--- config.mk ---
export PLATFORM = ihp-sg13g2
export DESIGN_NAME = npc_ras_unit
export DESIGN_NICKNAME = d
export VERILOG_FILES = /design/src/rtl/npc_ras_unit_pkg.sv /design/src/rtl/npc_ras_stack.sv /design/src/rtl/npc_ras_unit.sv
export SDC_FILE = /design/constraint.sdc
export NUM_CORES = 1
export LEC_CHECK = 0
export ABC_AREA = 1
export BUFFER_PORTS_ARGS = -buffer_cell sg13g2_buf_2
export CORE_AREA = 20 20 299 302
export CTS_BUF_LIST = sg13g2_buf_16
export CTS_CLUSTER_DIAMETER = 150
export DETAILED_ROUTE_END_ITERATION = 8
export DIE_AREA = 0 0 319 322
export GPL_ROUTABILITY_DRIVEN = 0
export HOLD_SLACK_MARGIN = 0.05
export PLACE_DENSITY = 0.71
export SYNTH_ARGS = -nofsm -noshare
export SYNTH_HDL_FRONTEND = slang
export SYNTH_SLANG_ARGS = --single-unit
--- constraint.sdc ---
create_clock -name clk -period 3.2 [get_ports clk]
set_input_delay 0.16 -clock clk [delete_from_list [all_inputs] [get_ports clk]]
set_output_delay 0.16 -clock clk [all_outputs]
set_load 0.05 [all_outputs]
--- src/rtl/npc_ras_unit_pkg.sv ---
// Shared next-PC select encodings and target helpers for the fetch-stage PC unit.
package npc_ras_unit_pkg;

   localparam logic [1:0] NPC_SEL_SEQ = 2'd0;
   localparam logic [1:0] NPC_SEL_BR  = 2'd1;
   localparam logic [1:0] NPC_SEL_J   = 2'd2;
   localparam logic [1:0] NPC_SEL_JR  = 2'd3;

   localparam logic [4:0] RA_REG = 5'd31;

   // Branch offset is a word offset relative to the delay-slot address.
   function automatic logic [31:0] br_target(input logic [31:0] pc4, input logic [15:0] imm);
      return pc4 + {{14{imm[15]}}, imm, 2'b00};
   endfunction

   function automatic logic [31:0] j_target(input logic [3:0] pc4_hi, input logic [25:0] idx);
      return {pc4_hi, idx, 2'b00};
   endfunction

endpackage

--- src/rtl/npc_ras_stack.sv ---
// Circular return-address stack: a full push overwrites the oldest entry, and an
// empty pop is ignored. Push and pop together replace the top in place.
module npc_ras_stack #(
   parameter int unsigned DEPTH = 8,
   parameter int unsigned W     = 32
) (
   input  logic         clk_i,
   input  logic         rst_ni,
   input  logic         push_i,
   input  logic         pop_i,
   input  logic [W-1:0] push_data_i,
   output logic [W-1:0] top_o,
   output logic         valid_o
);

   localparam int unsigned PtrW = (DEPTH > 1) ? $clog2(DEPTH) : 1;
   localparam int unsigned CntW = $clog2(DEPTH + 1);

   logic [W-1:0]    mem_q [DEPTH];
   logic [W-1:0]    mem_d [DEPTH];
   logic [PtrW-1:0] ptr_q, ptr_d, top_idx;
   logic [CntW-1:0] cnt_q, cnt_d;

   // ptr_q is the next free slot, so the top lives one below it (mod DEPTH).
   assign top_idx = ptr_q - PtrW'(1);
   assign valid_o = (cnt_q != '0);
   assign top_o   = valid_o ? mem_q[top_idx] : '0;

   always_comb begin
      mem_d = mem_q;
      ptr_d = ptr_q;
      cnt_d = cnt_q;
      if (push_i && pop_i) begin
         if (cnt_q == '0) begin
            mem_d[ptr_q] = push_data_i;
            ptr_d        = ptr_q + PtrW'(1);
            cnt_d        = CntW'(1);
         end else begin
            mem_d[top_idx] = push_data_i;
         end
      end else if (push_i) begin
         mem_d[ptr_q] = push_data_i;
         ptr_d        = ptr_q + PtrW'(1);
         if (cnt_q != CntW'(DEPTH)) begin
            cnt_d = cnt_q + CntW'(1);
         end
      end else if (pop_i && (cnt_q != '0)) begin
         ptr_d = top_idx;
         cnt_d = cnt_q - CntW'(1);
      end
   end

   always_ff @(posedge clk_i or negedge rst_ni) begin
      if (!rst_ni) begin
         mem_q <= '{default: '0};
         ptr_q <= '0;
         cnt_q <= '0;
      end else begin
         mem_q <= mem_d;
         ptr_q <= ptr_d;
         cnt_q <= cnt_d;
      end
   end

endmodule

--- src/rtl/npc_ras_unit.sv ---
// Fetch PC register and next-PC select with one delay slot, plus a return-address
// stack and return-hit counters that observe (but never steer) register jumps.
module npc_ras_unit
   import npc_ras_unit_pkg::*;
#(
   parameter logic [31:0] RESET_PC  = 32'h0000_3000,
   parameter logic [31:0] EXC_VEC   = 32'h0000_4180,
   parameter int unsigned RAS_DEPTH = 8,
   parameter int unsigned CNT_W     = 16
) (
   input  logic             clk,
   input  logic             rst_n,
   input  logic             stall_f,
   input  logic             d_valid,
   input  logic [1:0]       npc_sel_d,
   input  logic             cmp_taken_d,
   input  logic             link_d,
   input  logic [31:0]      instr_d,
   input  logic [31:0]      pc4_d,
   input  logic [31:0]      j_reg,
   input  logic             exc_req,
   input  logic             eret_req,
   input  logic [31:0]      epc,
   input  logic             perf_clr,
   output logic [31:0]      pc_f,
   output logic [31:0]      pc4_f,
   output logic             pc_misalign,
   output logic [31:0]      ras_top,
   output logic             ras_valid,
   output logic             ras_hit,
   output logic [CNT_W-1:0] ret_cnt,
   output logic [CNT_W-1:0] ret_hit_cnt
);

   logic [31:0]      pc_q, pc_d;
   logic             ras_hit_q, ras_hit_d;
   logic [CNT_W-1:0] ret_cnt_q, ret_cnt_d;
   logic [CNT_W-1:0] ret_hit_cnt_q, ret_hit_cnt_d;
   logic             accept, ret, push, hit_now;
   logic             unused_instr;

   assign unused_instr = ^{instr_d[31:26], instr_d[20:16]};

   assign accept  = d_valid & ~stall_f & ~exc_req & ~eret_req;
   assign ret     = accept & (npc_sel_d == NPC_SEL_JR) & (instr_d[25:21] == RA_REG) & ~link_d;
   assign push    = accept & link_d & (npc_sel_d != NPC_SEL_SEQ);
   assign hit_now = ret & ras_valid & (ras_top == j_reg);

   npc_ras_stack #(
      .DEPTH (RAS_DEPTH),
      .W     (32)
   ) u_stack (
      .clk_i       (clk),
      .rst_ni      (rst_n),
      .push_i      (push),
      .pop_i       (ret),
      .push_data_i (pc4_d + 32'd4),
      .top_o       (ras_top),
      .valid_o     (ras_valid)
   );

   always_comb begin
      pc_d = pc_q + 32'd4;
      if (exc_req) begin
         pc_d = EXC_VEC;
      end else if (eret_req) begin
         pc_d = epc;
      end else if (stall_f) begin
         pc_d = pc_q;
      end else if (d_valid) begin
         case (npc_sel_d)
            NPC_SEL_BR: if (cmp_taken_d) pc_d = br_target(pc4_d, instr_d[15:0]);
            NPC_SEL_J:  pc_d = j_target(pc4_d[31:28], instr_d[25:0]);
            NPC_SEL_JR: pc_d = j_reg;
            default:    pc_d = pc_q + 32'd4;
         endcase
      end
   end

   // perf_clr beats any same-cycle increment; both counters stick at all-ones.
   always_comb begin
      ras_hit_d     = hit_now;
      ret_cnt_d     = ret_cnt_q;
      ret_hit_cnt_d = ret_hit_cnt_q;
      if (perf_clr) begin
         ret_cnt_d     = '0;
         ret_hit_cnt_d = '0;
      end else begin
         if (ret && (ret_cnt_q != '1)) begin
            ret_cnt_d = ret_cnt_q + CNT_W'(1);
         end
         if (hit_now && (ret_hit_cnt_q != '1)) begin
            ret_hit_cnt_d = ret_hit_cnt_q + CNT_W'(1);
         end
      end
   end

   always_ff @(posedge clk or negedge rst_n) begin
      if (!rst_n) begin
         pc_q          <= RESET_PC;
         ras_hit_q     <= 1'b0;
         ret_cnt_q     <= '0;
         ret_hit_cnt_q <= '0;
      end else begin
         pc_q          <= pc_d;
         ras_hit_q     <= ras_hit_d;
         ret_cnt_q     <= ret_cnt_d;
         ret_hit_cnt_q <= ret_hit_cnt_d;
      end
   end

   assign pc_f        = pc_q;
   assign pc4_f       = pc_q + 32'd4;
   assign pc_misalign = (pc_q[1:0] != 2'b00);
   assign ras_hit     = ras_hit_q;
   assign ret_cnt     = ret_cnt_q;
   assign ret_hit_cnt = ret_hit_cnt_q;

endmodule

--- ihp-sg13g2_excerpts/config.mk ---
# Some lines of ihp-sg13g2/config.mk
# The design's config.mk overrides what is set with ?=.
export DONT_USE_CELLS += \
sg13g2_lgcp_1 \
sg13g2_sighold \
sg13g2_slgcp_1 \
sg13g2_dfrbp_2
export IO_PLACER_V ?= Metal2
export IO_PLACER_H ?= Metal3
export CORE_MARGIN ?= 17.5
export PLACE_DENSITY ?= 0.65
export MIN_ROUTING_LAYER    ?= Metal2
export MAX_ROUTING_LAYER    ?= Metal5
--- ihp-sg13g2_excerpts/tech.lef ---
# Some lines of ihp-sg13g2/lef/sg13g2_tech.lef
LAYER Metal1
  TYPE ROUTING ;
  DIRECTION HORIZONTAL ;
  PITCH 0.42 ;
  WIDTH 0.16 ;
END Metal1
LAYER Metal2
  TYPE ROUTING ;
  DIRECTION VERTICAL ;
  PITCH 0.48 ;
  WIDTH 0.20 ;
END Metal2
LAYER Metal3
  TYPE ROUTING ;
  DIRECTION HORIZONTAL ;
  PITCH 0.42 ;
  WIDTH 0.20 ;
END Metal3
LAYER Metal4
  TYPE ROUTING ;
  DIRECTION VERTICAL ;
  PITCH 0.48 ;
  WIDTH 0.20 ;
END Metal4
LAYER Metal5
  TYPE ROUTING ;
  DIRECTION HORIZONTAL ;
  PITCH 0.42 ;
  WIDTH 0.20 ;
END Metal5
# Some lines of ihp-sg13g2/lef/sg13g2_stdcell.lef
SITE CoreSite
  CLASS CORE ;
  SIZE 0.48 BY 3.78 ;
END CoreSite
--- ihp-sg13g2_excerpts/setRC.tcl ---
# Some lines of ihp-sg13g2/setRC.tcl
# kohm/um and pF/um, for estimates until the routed wires are extracted.
set_layer_rc -layer Metal2 -resistance 2.53519E-03 -capacitance 1.69121E-04
set_layer_rc -layer Metal3 -resistance 1.54329E-03 -capacitance 1.82832E-04
set_layer_rc -layer Metal4 -resistance 6.31424E-04 -capacitance 1.66454E-04
set_layer_rc -layer Metal5 -resistance 6.84051E-04 -capacitance 8.57431E-05
set_wire_rc -signal -resistance 2.07259E-03 -capacitance 1.73072E-04
set_wire_rc -clock -resistance 2.48603E-03 -capacitance 1.44812E-04
--- ihp-sg13g2_excerpts/cells.lib ---
/* An excerpt, not the whole library; the values are those that the flow read. Cells: for some kinds
   of gate, the type with the most total area after synthesis (run 1). It also covers part of the
   worst setup path after layout (run 1). Delay tables are given for some arcs of that path. Other
   cells, attributes and tables are omitted. */
/* ihp-sg13g2/lib/sg13g2_stdcell_typ_1p20V_25C.lib */
library (sg13g2_stdcell_typ_1p20V_25C) {
  delay_model : table_lookup;
  capacitive_load_unit (1,pf);
  leakage_power_unit : "1pW";
  time_unit : "1ns";
  voltage_unit : "1V";
  nom_temperature : 25;
  nom_voltage : 1.2;
  operating_conditions (sg13g2_stdcell_typ_1p20V_25C) {
    process : 1;
    temperature : 25;
    voltage : 1.2;
  }
  lu_table_template (TIMING_DELAY_7x7ds1) {
    variable_1 : input_net_transition;
    variable_2 : total_output_net_capacitance;
  }
  cell (sg13g2_a21oi_1) {
    area : 9.072;
    cell_leakage_power : 114.477;
    pin (Y) {
      direction : "output";
      function : "!((A1*A2)+B1)";
      max_capacitance : 0.3;
    }
    pin (A1) {
      direction : "input";
      capacitance : 0.00301392;
      rise_capacitance : 0.00298592;
      fall_capacitance : 0.00304192;
    }
    pin (A2) {
      direction : "input";
      capacitance : 0.00304949;
      rise_capacitance : 0.00309582;
      fall_capacitance : 0.00300316;
    }
    pin (B1) {
      direction : "input";
      capacitance : 0.00287829;
      rise_capacitance : 0.0029488;
      fall_capacitance : 0.00280779;
    }
  }
  cell (sg13g2_buf_8) {
    area : 23.5872;
    pin (X) {
      direction : "output";
      function : "A";
      max_capacitance : 2.4;
      timing () {
        related_pin : "A";
        timing_sense : positive_unate;
        timing_type : combinational;
        cell_rise (TIMING_DELAY_7x7ds1) {
          index_1 ("0.0186, 0.0966, 0.174, 0.3294, 0.6408, 1.263, 2.5074");
          index_2 ("0.001, 0.1872, 0.312, 0.5184, 0.864, 1.44, 2.4");
          values ( \
            "0.0558704, 0.128711, 0.172578, 0.244419, 0.365035, 0.565099, 0.898737", \
            "0.0936785, 0.167695, 0.211413, 0.283443, 0.403843, 0.604508, 0.938082", \
            "0.118276, 0.194256, 0.23788, 0.309986, 0.430223, 0.630608, 0.964049", \
            "0.153844, 0.234287, 0.277558, 0.348997, 0.468887, 0.668695, 1.00243", \
            "0.202884, 0.292883, 0.335451, 0.406911, 0.526009, 0.725633, 1.05896", \
            "0.269509, 0.377137, 0.419155, 0.489546, 0.608051, 0.806617, 1.13888", \
            "0.359444, 0.487487, 0.536873, 0.606497, 0.725066, 0.923544, 1.25452" \
          );
        }
      }
    }
    pin (A) {
      direction : "input";
      capacitance : 0.00856578;
      rise_capacitance : 0.00870885;
      fall_capacitance : 0.00842272;
    }
  }
  cell (sg13g2_dfrbpq_1) {
    area : 48.9888;
    cell_leakage_power : 510.516;
    pin (Q) {
      direction : "output";
      function : "IQ";
      max_capacitance : 0.3;
    }
    pin (CLK) {
      direction : "input";
      capacitance : 0.00276968;
      rise_capacitance : 0.00296935;
      fall_capacitance : 0.00253673;
    }
    pin (D) {
      direction : "input";
      capacitance : 0.00141962;
      rise_capacitance : 0.00140953;
      fall_capacitance : 0.00142972;
    }
    pin (RESET_B) {
      direction : "input";
      capacitance : 0.00508666;
      rise_capacitance : 0.00509659;
      fall_capacitance : 0.00507838;
    }
    ff (IQ,IQN) {
      clear : "RESET_B'";
      clocked_on : "CLK";
      next_state : "D";
    }
  }
  cell (sg13g2_nand2_1) {
    area : 7.2576;
    cell_leakage_power : 81.2456;
    pin (Y) {
      direction : "output";
      function : "!(A*B)";
      max_capacitance : 0.3;
    }
    pin (A) {
      direction : "input";
      capacitance : 0.00288593;
      rise_capacitance : 0.00292764;
      fall_capacitance : 0.00284422;
    }
    pin (B) {
      direction : "input";
      capacitance : 0.00297812;
      rise_capacitance : 0.00309603;
      fall_capacitance : 0.0028602;
    }
  }
  cell (sg13g2_nor3_2) {
    area : 16.3296;
    pin (Y) {
      direction : "output";
      function : "!(A+B+C)";
      max_capacitance : 0.6;
      timing () {
        related_pin : "A";
        timing_sense : negative_unate;
        timing_type : combinational;
        cell_rise (TIMING_DELAY_7x7ds1) {
          index_1 ("0.0186, 0.0966, 0.174, 0.3294, 0.6408, 1.263, 2.5074");
          index_2 ("0.001, 0.0468, 0.078, 0.1296, 0.216, 0.36, 0.6");
          values ( \
            "0.0698204, 0.274513, 0.411829, 0.638429, 1.01783, 1.65016, 2.70379", \
            "0.0948904, 0.301871, 0.439684, 0.66699, 1.04692, 1.67923, 2.73304", \
            "0.109775, 0.323608, 0.461461, 0.688967, 1.06903, 1.70201, 2.75691", \
            "0.128533, 0.362803, 0.502901, 0.731004, 1.11134, 1.74478, 2.79978", \
            "0.149125, 0.428172, 0.57874, 0.814054, 1.19694, 1.83053, 2.88534", \
            "0.168562, 0.527175, 0.698296, 0.957682, 1.35908, 2.00138, 3.05584", \
            "0.199321, 0.666973, 0.881741, 1.18385, 1.63132, 2.31513, 3.39595" \
          );
        }
      }
    }
    pin (A) {
      direction : "input";
      capacitance : 0.00575969;
      rise_capacitance : 0.00569391;
      fall_capacitance : 0.00582547;
    }
    pin (B) {
      direction : "input";
      capacitance : 0.0057518;
      rise_capacitance : 0.00575015;
      fall_capacitance : 0.00575344;
    }
    pin (C) {
      direction : "input";
      capacitance : 0.00557185;
      rise_capacitance : 0.00574315;
      fall_capacitance : 0.00540054;
    }
  }
  cell (sg13g2_o21ai_1) {
    area : 9.072;
    cell_leakage_power : 126.64;
    pin (Y) {
      direction : "output";
      function : "!((A1+A2)*B1)";
      max_capacitance : 0.3;
    }
    pin (A1) {
      direction : "input";
      capacitance : 0.00337155;
      rise_capacitance : 0.00346418;
      fall_capacitance : 0.00327892;
    }
    pin (A2) {
      direction : "input";
      capacitance : 0.0033406;
      rise_capacitance : 0.00352754;
      fall_capacitance : 0.00315366;
    }
    pin (B1) {
      direction : "input";
      capacitance : 0.00320963;
      rise_capacitance : 0.00329962;
      fall_capacitance : 0.00311964;
    }
  }
}
# The excerpt's cells in the synthesized netlist (run 1)
synth_cells_by_type:
  columns: ["lib_cell", "count", "total_area_um2"]
  rows:
  - ["dfrbpq_1", 328, 16068.3]
  - ["a21oi_1", 270, 2449.4]
  - ["nand2_1", 319, 2315.2]
  - ["o21ai_1", 234, 2122.8]
  - ["buf_8", 41, 967.1]
  - ["nor3_2", 5, 81.6]
  - ["other types (32)", 1344, 12154.5]
  - ["total", 2541, 36159.0]

# Worst setup path after layout (run 1), arc by arc
# With extracted wires. A load is pins plus wire; the timer also models wire resistance, so a delay can differ from the table's value at that load.
layout_launch:
  kind: "reg-to-reg"
  launch_clk_at_ns: 0.2696
layout_arcs:
  columns: ["lib_cell", "arc", "edge_in_out", "input_wire_delay_ns", "input_transition_ns", "output_load_pF", "arc_delay_ns", "t_out_ns"]
  rows:
  - ["dfrbpq_2", "CLK -> Q", "rise -> rise", 0.0000, 0.0245, 0.0367, 0.2260, 0.4956]
  - ["nor2_2", "B -> Y", "rise -> fall", 0.0004, 0.0846, 0.0298, 0.0896, 0.5855]
  - ["buf_2", "A -> X", "fall -> fall", 0.0001, 0.0639, 0.0093, 0.0934, 0.6790]
  - ["nor2_2", "B -> Y", "fall -> rise", 0.0001, 0.0283, 0.0340, 0.1344, 0.8136]
  - ["buf_8", "A -> X", "rise -> rise", 0.0006, 0.1536, 0.0400, 0.1275, 0.9417]
  - ["buf_2", "A -> X", "rise -> rise", 0.0005, 0.0379, 0.0413, 0.1265, 1.0687]
  - ["nand2_1", "B -> Y", "rise -> fall", 0.0015, 0.0932, 0.0043, 0.0739, 1.1441]
  - ["nand3_1", "B -> Y", "fall -> rise", 0.0000, 0.0484, 0.0049, 0.0520, 1.1961]
  - ["nand2_1", "A -> Y", "rise -> fall", 0.0000, 0.0486, 0.0071, 0.0663, 1.2625]
  - ["a21oi_2", "B1 -> Y", "fall -> rise", 0.0001, 0.0549, 0.0244, 0.1242, 1.3867]
  - ["nor2_2", "B -> Y", "rise -> fall", 0.0008, 0.1255, 0.0169, 0.0806, 1.4682]
  - ["nor2_1", "A -> Y", "fall -> rise", 0.0004, 0.0554, 0.0120, 0.1189, 1.5874]
  - ["[5 not listed]", null, null, null, null, null, null, null]
  - ["nand3_1", "A -> Y", "rise -> fall", 0.0010, 0.0655, 0.0095, 0.1137, 2.4575]
  - ["nor3_2", "A -> Y", "fall -> rise", 0.0001, 0.1045, 0.0110, 0.1419, 2.5995]
  - ["nand2_2", "A -> Y", "rise -> fall", 0.0001, 0.1069, 0.0100, 0.0747, 2.6743]
  - ["nor2b_2", "A -> Y", "fall -> rise", 0.0001, 0.0547, 0.0097, 0.0674, 2.7418]
  - ["nand2_2", "A -> Y", "rise -> fall", 0.0001, 0.0614, 0.0116, 0.0651, 2.8069]
  - ["nor2b_2", "A -> Y", "fall -> rise", 0.0000, 0.0518, 0.0141, 0.0802, 2.8872]
  - ["nand2_2", "A -> Y", "rise -> fall", 0.0002, 0.0777, 0.0098, 0.0660, 2.9534]
  - ["nor2_2", "A -> Y", "fall -> rise", 0.0001, 0.0496, 0.0134, 0.0872, 3.0406]
  - ["nand2_2", "A -> Y", "rise -> fall", 0.0001, 0.0745, 0.0125, 0.0716, 3.1124]
  - ["inv_2", "A -> Y", "fall -> rise", 0.0001, 0.0567, 0.0088, 0.0390, 3.1515]
  - ["nor2_1", "B -> Y", "rise -> fall", 0.0001, 0.0311, 0.0081, 0.0431, 3.1947]
  - ["nor3_2", "C -> Y", "fall -> rise", 0.0001, 0.0536, 0.0025, 0.0638, 3.2585]
layout_path_end:
  t_arrival_ns: 3.2585
  required_time_ns: 3.3451
  slack_ns: 0.0866

==> impl.org, run 1 <==
** Clocking
- Insertion delay of the later-clocked pin in the worst-skew pair :: 0.27 ns
- CTS built an H-tree with a depth of 3.
- Buffers from clock root to sink, at most :: 3
- TritonCTS clock tree :: built
- In this run, CTS created clock tree buffers numbering 50.
- Clock tree synthesis selected as its root buffer the cell buf_16.
- Clock slew at the register clock pins of the worst setup and hold paths :: 0.03 ns
- CTS saw 328 sinks.

** Timing
- Worst-Margin Slew :: 0.646 ns
- The count of endpoints failing hold in the final timing report is 0.
- Worst hold margin :: 0.100 ns
- Setup violations remaining at the end of the flow were counted as 0.
- Min Clock Period, post-route :: 3.11 ns
- Timing would allow up to 321 MHz.
- For the final database, setup skew stands at 0.00773 ns.
- Setup repair after global routing could not meet its margin everywhere.
- Share of the clock period used by the worst path after layout :: 97.3%
- Final Max Tran Viols :: 0
- Slew Limit Headroom :: 74.2%
- Pins over their fanout limit :: 0

** Detailed routing
- The routed layout has 20015 vias.
- Remaining design rule violation count :: 0
- Via-per-instance ratio :: 6.66
- In this run, the number of DRC markers left after iteration 0 of detailed routing was 1397.
- In this run the remaining antenna-violating nets after routing total 0.
- DRT Pass-1 Iters :: 5
- Routed wire length :: 94900 um
- Routed WL per cell :: 31.6 um

** Layout
- The finished layout holds 3004 standard cells, fillers aside.
- Number of nets in the finished design :: 3138
- Cells with a size suffix above 1 make up 16.1% of the layout.
- From synthesis to final layout, the design area changed by 15.2%.
- The library cells used most frequently in the layout, excluding fill and tap cells, are dfrbpq_1 (324), nand2_1 (308), buf_2 (291), buf_1 (291), a21oi_1 (264).
- The library cell used most frequently in the layout, excluding fill and tap cells, is dfrbpq_1.
- 0 antenna diodes ended up in the layout.

** Setup path
- Critical path data arrival time :: 3.26 ns
- Worst-path maximum fanout :: 8
- Worst Setup End Kind :: register
- STA classifies the critical path startpoint as a register.
- The critical path is of the register to register type.
- For the worst setup path, the data required time is 3.35 ns.
- For this run, the slowest stage of the critical path takes 0.23 ns.
- The slowest stage of the critical path belongs to the cell dfrbpq_2.

** Pwr
- Cell Pwr Density :: 375 mW/mm2
- After layout, the design draws a total of 15.6 mW.
- IR analysis of the VDD net gives a maximum drop of 0.0135 V.
- Leak Pwr :: 2440 nW

** Flow run
- The tool flagged a number of max-cap violations equal to 0.

** Die
- Once the floorplan was initialized, standard cells occupied 47.1% of the core.
- For this floorplan the total number of well-tap instances is 0.
- For this design the top-level I/O count stands at 270.
- The initialized floorplan defines 73 standard-cell rows.
- DIE WIDTH :: 319 um
- Full die area :: 0.103 mm2
- Core Area :: 0.0768 mm2
- From bottom edge to top edge, the die measures 322 um.

** Place
- The HPWL after detailed placement is 75700 um.
- Inst Count DP :: 2887
- In this run the tool buffered the top-level ports with 263 buffer cells.

** Synth
- Dominant register cell in the synthesized netlist :: dfrbpq_1
- Cell count after synthesis :: 2541
- Sequential fraction of the synthesis area :: 44.4%
- Syn nets :: 2680
- Counting distinct cell types in the post-synthesis netlist gives 38.
- Synth warnings :: 1
- Average cell area after synthesis :: 14.2 um2
- Cell area after synthesis :: 0.0362 mm2
- After synthesis, the largest area contributor takes up 44.4% of total cell area.
- Yosys attributes the largest share of cell area to dfrbpq_1 (44%), a21oi_1 (6.8%), nand2_1 (6.4%), o21ai_1 (5.9%), nor2_1 (5.1%).
- Post-synthesis cell type with the largest combined area :: dfrbpq_1
- After synthesis the netlist holds a flip-flop and latch count of 328.

** Min path
- Worst Hold Class :: input port to register

** Global route
- The first global-routing pass estimated 140000 um of wire.
- Largest net degree at the start of global routing :: 9
- Number of antenna violations at the first check in global routing :: 0
- Tot GR Track Use :: 11.6%
- Via count of the first global-routing pass :: 19259
- The total overflow left after global routing is 0.

** Run status
- The flow ran to the end, and the final reports show no timing, DRC or antenna violations.
-- state kept, by name, summed over array words and instances, names as in the netlist --
signal         cells
pc_f              32
ras_hit            1
ret_cnt           16
ret_hit_cnt       16
u_stack.cnt_q      4
u_stack.mem_q    256
u_stack.ptr_q      3
-- path summary, 6_finish.rpt --
kind / start / to / slack, ns / cells after the start
max: u_stack.ptr_q[0] / ret_hit_cnt[12] / 0.09 / 28
min: epc[26] / pc_f[26] / 0.10 / 3
max reg2reg: u_stack.ptr_q[0] / ret_hit_cnt[12] / 0.09 / 28
min reg2reg: u_stack.mem_q[75] / u_stack.mem_q[75] / 0.28 / 2
max in group asynchronous: rst_n / u_stack.cnt_q[2] / 1.95 / 5
min in group asynchronous: rst_n / pc_f[8] / 0.31 / 2
-- power by group --
part           switching, mW  total, mW  internal, mW
logic                   3.18       4.81          1.63
registers              0.294       6.93          6.64
clock network           1.29       3.87          2.59
-- kinds of logic (layout without fill, tap and decap cells) --
kind of cell	count (synthesis)	after routing	synth area share, %
compound gates	635	635	16.8
xor+xnor	94	94	3.77
buf+inv	433	896	10.5
flops	328	328	44.4
mux	12	12	0.627
simple gates	1039	1039	23.9
-- stage by stage --
stage | setup slack (ns) | TNS [ns] | area, um2 | util, %
after global placement | -0.00907 | -0.0339 | 38200 | 49.7
after global routing | -0.0863 | -0.363 | 41700 | 54.2
after CTS | 0.000247 | 0 | 41000 | 53.3
final | 0.0866 | 0 | 41700 | 54.2
after detailed placement | -0.0778 | -0.674 | 38200 | 49.7
after floorplan | 0.0307 | 0 | 36200 | -
-- cell type report --
type / instances / area (um2)
Clock buffer: 57 / 2590
Fill cell: 4311 / 35200
Inverter: 230 / 1300
Multi-Input combinational cell: 1780 / 16500
Sequential cell: 328 / 16100
Timing Repair Buffer: 609 / 5250
-- synth_stat cells (19+ instances only) --
library cell / number
buf_8: 41
nand2_2: 25
buf_1: 116
nor2_1: 255
nand4_1: 30
a21o_1: 20
a21oi_1: 270
inv_1: 219
buf_2: 23
nand2b_1: 99
a22oi_1: 101
dfrbpq_1: 328
nand2_1: 319
nand3_1: 144
nor2b_1: 68
xnor2_1: 75
nor3_1: 35
xor2_1: 19
o21ai_1: 234
-- what timing repair did --
item / CTS / global route
hold buffers: 2 / 0
endpoints found under the setup margin: 8 / 30
pin swaps: 11 / 46
hold endpoints to repair: 2 / 0
gates resized for setup: 12 / 97
setup buffers: 20 / 40
-- worst max-delay path, delay by kind of cell (launching register included) --
family	cells	cell delay (ns)
AO/OA/AOI/OAI	1	0.12
AND/OR/NAND/NOR	22	2.09
flip-flops	1	0.23
buffers and inverters	5	0.54
-- layer usage --
layer | track usage [%] | wire length [um]
Metal5 | 0.0762 | 239
Metal4 | 0.752 | 6620
Metal3 | 18.6 | 41900
Metal2 | 28.2 | 46100
No activity file was read; power rests on OpenSTA's default activity.
==> run 2, diff against run 1 <==
- CORE_AREA: 20 20 299 302 -> 20 20 332 335
- DIE_AREA: 0 0 319 322 -> 0 0 352 355
- PLACE_DENSITY: 0.71 -> 0.7
- SYNTH_HIERARCHICAL: default -> 1
==> run 2 against run 1 <==
  * The run now ends with setup timing unresolved
  * Power is 0.66% higher
  * Clock skew hardly changed
  * Core utilization shrank 2.7 points
  * Worst hold slack lost 0.018 ns
  * Final cell count is 31% higher
  * Via count rose by 25%
==> impl.org, run 2 <==
** Setup path
- Maximum cell stage delay along the critical path :: 0.21 ns
- Among the stages of the critical path, the cell type that occurs most often is buf_1.
- Together, buffers and inverters on the worst path number 14.
- Required time at the endpoint of the critical path :: 3.36 ns
- Among all stages on the critical path, the largest delay is contributed by nor2b_2.
- The worst setup path is launched from a register.
- The number of cells on the worst reg-to-reg path is 31.
- Category of cells accounting for the largest share of critical-path delay :: simple AND/OR/NAND/NOR gates
- Setup Crit Path Kind :: register to register
- Worst Setup End Kind :: register
- Worst-path maximum fanout :: 7
- Reg2reg start :: u_stack/ptr_q[0]
- Reg-to-reg slack, setup :: -0.15 ns
- The endpoint identified for the worst register-to-register timing path is ret_hit_cnt[4].
- Data arrives at the worst endpoint at 3.50 ns.

** Clocking
- TritonCTS clock tree :: built
- Clock slew at the register clock pins of the worst setup and hold paths :: 0.03 ns
- Root buf cell :: buf_16
- No sink is reached through more buffers than the 3 on the longest clock path.
- Clock latency on the worst-skew pair, taken at its later pin, is 0.28 ns.
- Count of clock tree sinks :: 328
- TritonCTS created 50 clock buffers.
- H-Tree Depth :: 3

** Detailed routing
- For this run, design rule violations remaining after detail routing come to 0.
- In the final routing, the length of wire on Metal2 measures 54400 um.
- Routed WL per cell :: 29.9 um
- The detailed router finished its first iteration with 1577 violations.
- DRT Pass-1 Iters :: 5
- Metal4 WL post-DR :: 6770 um
- Via-per-instance ratio :: 6.32
- Highest routing layer actually used :: Metal5
- Once detail routing completed, the nets flagged for antenna violations numbered 0.
- Wire length on Metal3 :: 56200 um
- Routed wire length :: 118000 um
- Via count :: 24961

** Timing
- Slew Limit Headroom :: 80.7%
- After layout, the worst path uses 105% of the clock period.
- Setup ws final :: -0.145 ns
- The final number of max-transition violations was 0.
- Clock skew on the completed layout was measured at 0.00726 ns.
- Min Clock Period, post-route :: 3.35 ns
- Unrepaired setup endpoints after global routing :: true
- The count of endpoints failing hold in the final timing report was 0.
- Setup violations remaining at the end of the flow were counted as 6.
- Worst-Margin Slew :: 0.483 ns
- Timing would allow up to 299 MHz.
- Hold timing on the final database bottoms out at a slack of 0.0828 ns.
- The max-fanout violation count was 0.

** Synth
- After synthesis the cells add up to 0.0453 mm2.
- Cell count after synthesis :: 3357
- Cell with the most instances after synthesis :: nand2_1
- Averaged over all synthesized cells, the footprint is 13.5 um2.
- Top cells by count, synth :: nand2_1 (609), o21ai_1 (454), dfrbpq_1 (328)
- Leading post-synthesis cells by cell area :: dfrbpq_1 (36%), nand2_1 (9.8%), o21ai_1 (9.1%), a21oi_1 (6.3%), buf_8 (4.7%)
- Dominant register cell in the synthesized netlist :: dfrbpq_1
- Sequential fraction of the synthesis area :: 35.5%
- In this run the biggest area consumer among cell types represents 35.5% of the synthesized area.
- Counting distinct cell types in the post-synthesis netlist gives 37.
- The biggest area contributor in the post-synthesis netlist is dfrbpq_1.
- For this run, the number of Yosys warnings is 4.
- The synthesized design contains 328 register bits.
- Syn nets :: 3496

** Pwr
- Switching share of total power :: 33.9%
- Cell internal power was estimated by the tool at 10.4 mW.
- In this run the power spent charging and discharging nets is 5.33 mW.
- Leak Pwr :: 3180 nW
- Sequential cells burn 38.1% of the power.
- Combinational power share :: 36.9%
- Worst VDD drop :: 0.0166 V
- Cell Pwr Density :: 316 mW/mm2
- The clock network is responsible for 25.0% of the overall power.

** Global route
- Global routing consumed, over all layers together, 11.7% of the routing resources.
- The initial antenna violation count came to 0.
- The first global-routing pass estimated 170000 um of wire.
- Largest net degree at the start of global routing :: 9
- Global routing finished with a remaining overflow of 0.
- The via count of the first global-routing pass was 23524.

** Min path
- Along the worst hold path, the cell count comes to 3.
- Endpoint of the worst hold path :: pc_f[20]
- Worst Hold Class :: input port to register
- Hold Startpoint :: epc[20]

** Die
- Pin placement for this block handled 270 I/O pins.
- The initialized floorplan defines 82 standard-cell rows.
- The floorplan step defined a die boundary enclosing 0.125 mm2.
- Vertical extent of the die :: 355 um
- For this configuration, the core starts out at a cell density of 46.9%.
- The region available for standard cell placement spans 0.0966 mm2.
- DIE WIDTH :: 352 um
- During tapcell insertion the tool placed 0 well taps.

** Layout
- Number of nets in the finished design :: 4081
- Counting flops per register, the top entry is u_stack/mem_q.
- Area growth from synthesis to layout :: 9.97%
- Once layout is done, the placed cells without fillers occupy 0.0498 mm2.
- Max reg flops :: 256
- Share of post-route cells with drive strength above 1 :: 17.1%
- Commonest cells after routing, fill and taps aside :: nand2_1 (602), buf_1 (476), o21ai_1 (454)
- 0 antenna diodes ended up in the layout.
- Leaving out fill and tap cells, the most frequent cell in the layout is nand2_1.

** Place
- The placed instances occupy a cell area of 0.0464 mm2.
- In this run the tool buffered the top-level ports with 263 buffer cells.
- The HPWL after detailed placement is 95400 um.

** Run status
- Failing checks :: setup timing
- The flow ran to the end, but the final reports show violations.

** Flow run
- The tool flagged a number of max-cap violations equal to 0.
## run 2: changes by cell type after synthesis, sizes merged, moves of 18 or more
| cell | previous run | this run |
|---|---|---|
| nand2 | 344 | 785 |
| o21ai | 234 | 454 |
| inv | 230 | 307 |
| buf | 203 | 274 |
| a21oi | 271 | 314 |
| nor2 | 271 | 314 |
| nand3 | 144 | 109 |
| nand2b | 99 | 75 |
| mux2 | 12 | 32 |
| nand4 | 30 | 12 |
## run 2: how the worst max path moves through the flow
stage	startpoint	end	slack, ns	cells past startpoint
final	u_stack/ptr_q[0]	ret_hit_cnt[4]	-0.15	31
after global routing	u_stack/ptr_q[0]	ret_hit_cnt[4]	-0.33	31
after CTS	u_stack/ptr_q[0]	ret_hit_cnt[14]	0.02	29
after detailed placement	u_stack/ptr_q[1]	ret_hit_cnt[14]	-0.13	29
after global placement	u_stack/ptr_q[1]	ret_hit_cnt[14]	-0.07	29
after floorplan	u_stack/ptr_q[0]	ret_hit_cnt[14]	-0.002	31
## run 2: cells by family after synthesis
group | synth area share, %
AO/OA/AOI/OAI | 18.9
AND/OR/NAND/NOR | 26.0
XOR/XNOR | 2.85
flip-flops | 35.5
buffers and inverters | 15.4
multiplexers | 1.28
## run 2: routing by layer
metal / global-route usage [%] / vias to the layer above
Metal1: - / 12397
Metal2: 26.0 / 11506
Metal3: 20.8 / 1034
Metal4: 0.294 / 24
Metal5: 0.187 / -
## run 2: stage by stage
step / power, mW / util [%] / worst slack (ns) / TNS (ns) / std cells
finish: 15.7 / 51.6 / -0.145 / -0.371 / 3947
global route: 16.2 / 51.6 / -0.334 / -2.31 / 3947
CTS: 15.5 / 51.0 / 0.0164 / 0 / 3900
detailed placement: 11.4 / 48.1 / -0.135 / -0.458 / 3833
global placement: 11.4 / 48.1 / -0.0674 / -0.154 / 3833
floorplan: 9.64 / - / -0.00166 / -0.00166 / 3357
## run 2: timing repair
item	4_1_cts	5_1_grt
setup endpoints to repair	7	24
hold buffers	1	0
gates resized for setup	34	36
endpoints found under the hold margin	5	0
setup buffers	9	48
pin swaps	7	32
## run 2: tightest hold or removal path, stage by stage
cell and delay (ns):
buf_2 0.06, o21ai_1 0.05, o21ai_1 0.04
## run 2: power groups by stage
stage                     clock, mW  sequential [mW]  combinational, mW
final                          3.93             5.99               5.80
after CTS                      3.92             5.99               5.55
after global routing           4.06             6.01               6.16
after floorplan                   0             6.05               3.59
after detailed placement          0             6.03               5.39
after global placement            0             6.03               5.36
## run 2: final cells by class
| class | count | area (um2) |
|---|---|---|
| fillers | 5741 | 46800 |
| multi-input cells | 2447 | 22500 |
| flip-flops and latches | 328 | 16100 |
| repair buffers | 808 | 6910 |
| clock buffers | 57 | 2590 |
| inverters | 307 | 1720 |
==> run 3, diff against run 2 <==
- BUFFER_PORTS_ARGS: -buffer_cell sg13g2_buf_2 -> -buffer_cell sg13g2_buf_1
==> run 3 against run 2 <==
  * The run still ends with setup timing unresolved
  * Largest power group unchanged
  * Sequential cell count is the same
  * Largest cell class unchanged
  * Worst hold slack improved by 0.017 ns
  * Final cell count decreased by 0.73%
  * Fmax increased by 4.1%
  * Critical endpoint is now ret_hit_cnt[14]
  * Worst setup slack better by 0.13 ns
  * Combinational power is 1% lower
  * Register-to-register slack better by 0.13 ns
  * Critical path depth down 1
  * Via count decreased by 0.45%
==> impl.org, run 3 (synthesized netlist as in run 2, its figures left out) <==
** Run status
- The run finished, with violations left.
- The checks that failed: setup timing.

** Clocking
- The longest clock path from root to sink contains 3 buffers.
- CTS placed an instance of buf_16 at the clock tree root.
- The later pin in the worst-skew pair is clocked with a latency of 0.28 ns.
- Clock slew at the register clock pins of the worst setup and hold paths :: 0.03 ns
- CTS saw 328 sinks.
- In this run, CTS created clock tree buffers numbering 50.
- TritonCTS clock tree :: built
- CTS built an H-tree with a depth of 3.

** Flow run
- Max-cap check violation count :: 0

** Detailed routing
- Via count :: 24849
- Dividing the detail-routed wire length by the instance count gives 30.1 um.
- Via-per-instance ratio :: 6.34
- The first routing iteration left 1465 violations.
- The routed design has 118000 um of wire.
- Remaining design rule violation count :: 0
- For this run, the detailed router's first-pass iteration total came to 5.
- Once detail routing completed, the nets flagged for antenna violations numbered 0.

** Setup path
- STA puts the critical path data required time at 3.36 ns.
- Slowest cell on the critical path :: nor2b_2
- Worst Setup End Kind :: register
- In this design, the stage delay of the slowest critical-path cell is 0.21 ns.
- Reg-to-reg slack, setup :: -0.01 ns
- The worst register-to-register path begins at u_stack/ptr_q[0].
- Count of cells along the worst register-to-register path :: 30
- Worst-path maximum fanout :: 6
- The setup path with the least slack is of type register to register.
- At the worst endpoint, the arrival time is 3.37 ns.
- The endpoint identified for the worst register-to-register timing path is ret_hit_cnt[14].
- Startpoint Class :: register

** Min path
- Hold Startpoint :: epc[24]
- In this run the worst hold path is classified as input port to register.
- The worst hold path was traced through 3 stages.
- Endpoint of the worst hold path :: pc_f[24]

** Layout
- Area growth from synthesis to layout :: 8.66%
- The finished layout holds 3918 standard cells, fillers aside.
- Commonest cells after routing, fill and taps aside :: buf_1 (706), nand2_1 (600), o21ai_1 (454)
- Count of antenna diodes in the layout :: 0
- Leaving out fill and tap cells, the most frequent cell in the layout is buf_1.
- The register with the most flip-flops in the layout has 256 of them.
- u_stack/mem_q holds more flip-flops than any other register.
- Of the cells placed in the final design, the portion with a size suffix greater than 1 is 10.5%.
- Number of nets in the finished design :: 4052

** Place
- Number of buffer cells added on primary ports :: 263
- Inst Count DP :: 3819
- Detailed placement HPWL :: 95200 um

** Die
- DIE WIDTH :: 352 um
- The floorplan step defined a core boundary enclosing 0.0966 mm2.
- Vertical extent of the die :: 355 um
- The die covers 0.125 mm2.
- The initialized floorplan defines 82 standard-cell rows.
- 270 I/O pins were placed.
- For this configuration, the core starts out at a cell density of 46.9%.
- Tap insertion was completed with 0 tapcells.

** Timing
- Worst hold margin :: 0.100 ns
- Static timing analysis puts the maximum clock frequency at 311 MHz.
- Unrepaired setup endpoints after global routing :: true
- Min Clock Period, post-route :: 3.21 ns
- Setup violation total in the final timing report :: 2
- The max-fanout violation count came to 0.
- At the pin with the least slew margin, the transition time is 0.541 ns.
- Worst setup skew after layout :: 0.00759 ns
- Endpoints failing hold :: 0
- Slew Limit Headroom :: 78.4%
- Final Max Tran Viols :: 0
- Dividing the final minimum period by the clock period gives 100%.
- Setup ws final :: -0.0127 ns

** Global route
- Via count of the first global-routing pass :: 23772
- The first global-routing pass estimated 172000 um of wire.
- For this run the aggregate overflow at the end of global routing stands at 0.
- Largest net degree at the start of global routing :: 9
- In the global route stage, overall resource usage came out at 11.8%.
- Number of antenna violations at the first check in global routing :: 1

** Pwr
- Leak Pwr :: 3200 nW
- Power spread over the standard cell area amounts to 318 mW/mm2.
- IR analysis of the VDD net gives a maximum drop of 0.0212 V.
## run 3: cell types whose count changed in the layout (fill, tap and decap cells not counted), moves of 2 or more
cell / delta
a21oi_1: +2
a21oi_2: -2
buf_1: +230
buf_2: -270
buf_4: +9
inv_2: -2
nand2_1: -2
nand2_2: +2
nor3_1: +2
nor3_2: -2
## run 3: worst max path at each step
stage                     start               to  slack, ns  cells past startpoint
2_1_floorplan  u_stack/ptr_q[0]  ret_hit_cnt[14]     -0.002                     31
3_3_place_gp   u_stack/ptr_q[1]  ret_hit_cnt[14]      -0.12                     28
3_5_place_dp   u_stack/ptr_q[1]  ret_hit_cnt[15]      -0.22                     27
4_1_cts                 pc_f[2]        pc4_f[31]      0.005                     30
5_1_grt                 pc_f[2]        pc4_f[31]      -0.19                     30
6_report       u_stack/ptr_q[0]  ret_hit_cnt[14]      -0.01                     30
## run 3: power breakdown
part / internal, mW / switching [mW] / total (mW)
Sequential: 5.88 / 0.111 / 5.99
Clock: 2.59 / 1.33 / 3.92
Combinational: 1.88 / 3.84 / 5.73
## run 3: critical path: cells and delay by family (launching register included)
family / cells / cell delay [ns]
AO/OA/AOI/OAI: 3 / 0.35
buffers and inverters: 4 / 0.32
flip-flops: 1 / 0.19
AND/OR/NAND/NOR: 23 / 2.20
## run 3: per-layer routing
layer	wire, um	vias up	global-route usage (%)
Metal4	6790	35	0.217
Metal2	54300	11492	26.5
Metal1	-	12334	-
Metal5	600	-	0.129
Metal3	56300	988	20.9
## run 3: stage by stage
stage	TNS [ns]	utilization, %	total power [mW]	area, um2	setup slack [ns]
floorplan	-0.00166	-	9.64	45400	-0.00166
global placement	-0.438	47.5	11.2	45800	-0.121
detailed placement	-1.07	47.5	11.3	45800	-0.217
CTS	0	50.5	15.4	48700	0.00530
global route	-1.28	50.9	16.2	49200	-0.192
finish	-0.0229	50.9	15.6	49200	-0.0127
## run 3: cell type report
type | instances | area (um2)
Clock buffer | 57 | 2590
Sequential cell | 328 | 16100
Multi-Input combinational cell | 2447 | 22500
Inverter | 307 | 1720
Timing Repair Buffer | 779 | 6330
Fill cell | 5784 | 47400
## run 3: what timing repair did
action | 4_1_cts | 5_1_grt
endpoints found under the setup margin | 8 | 34
pin swaps | 10 | 39
setup buffers | 12 | 31
hold endpoints to repair | 1 | 0
hold buffers | 1 | 0
resized for setup | 44 | 45
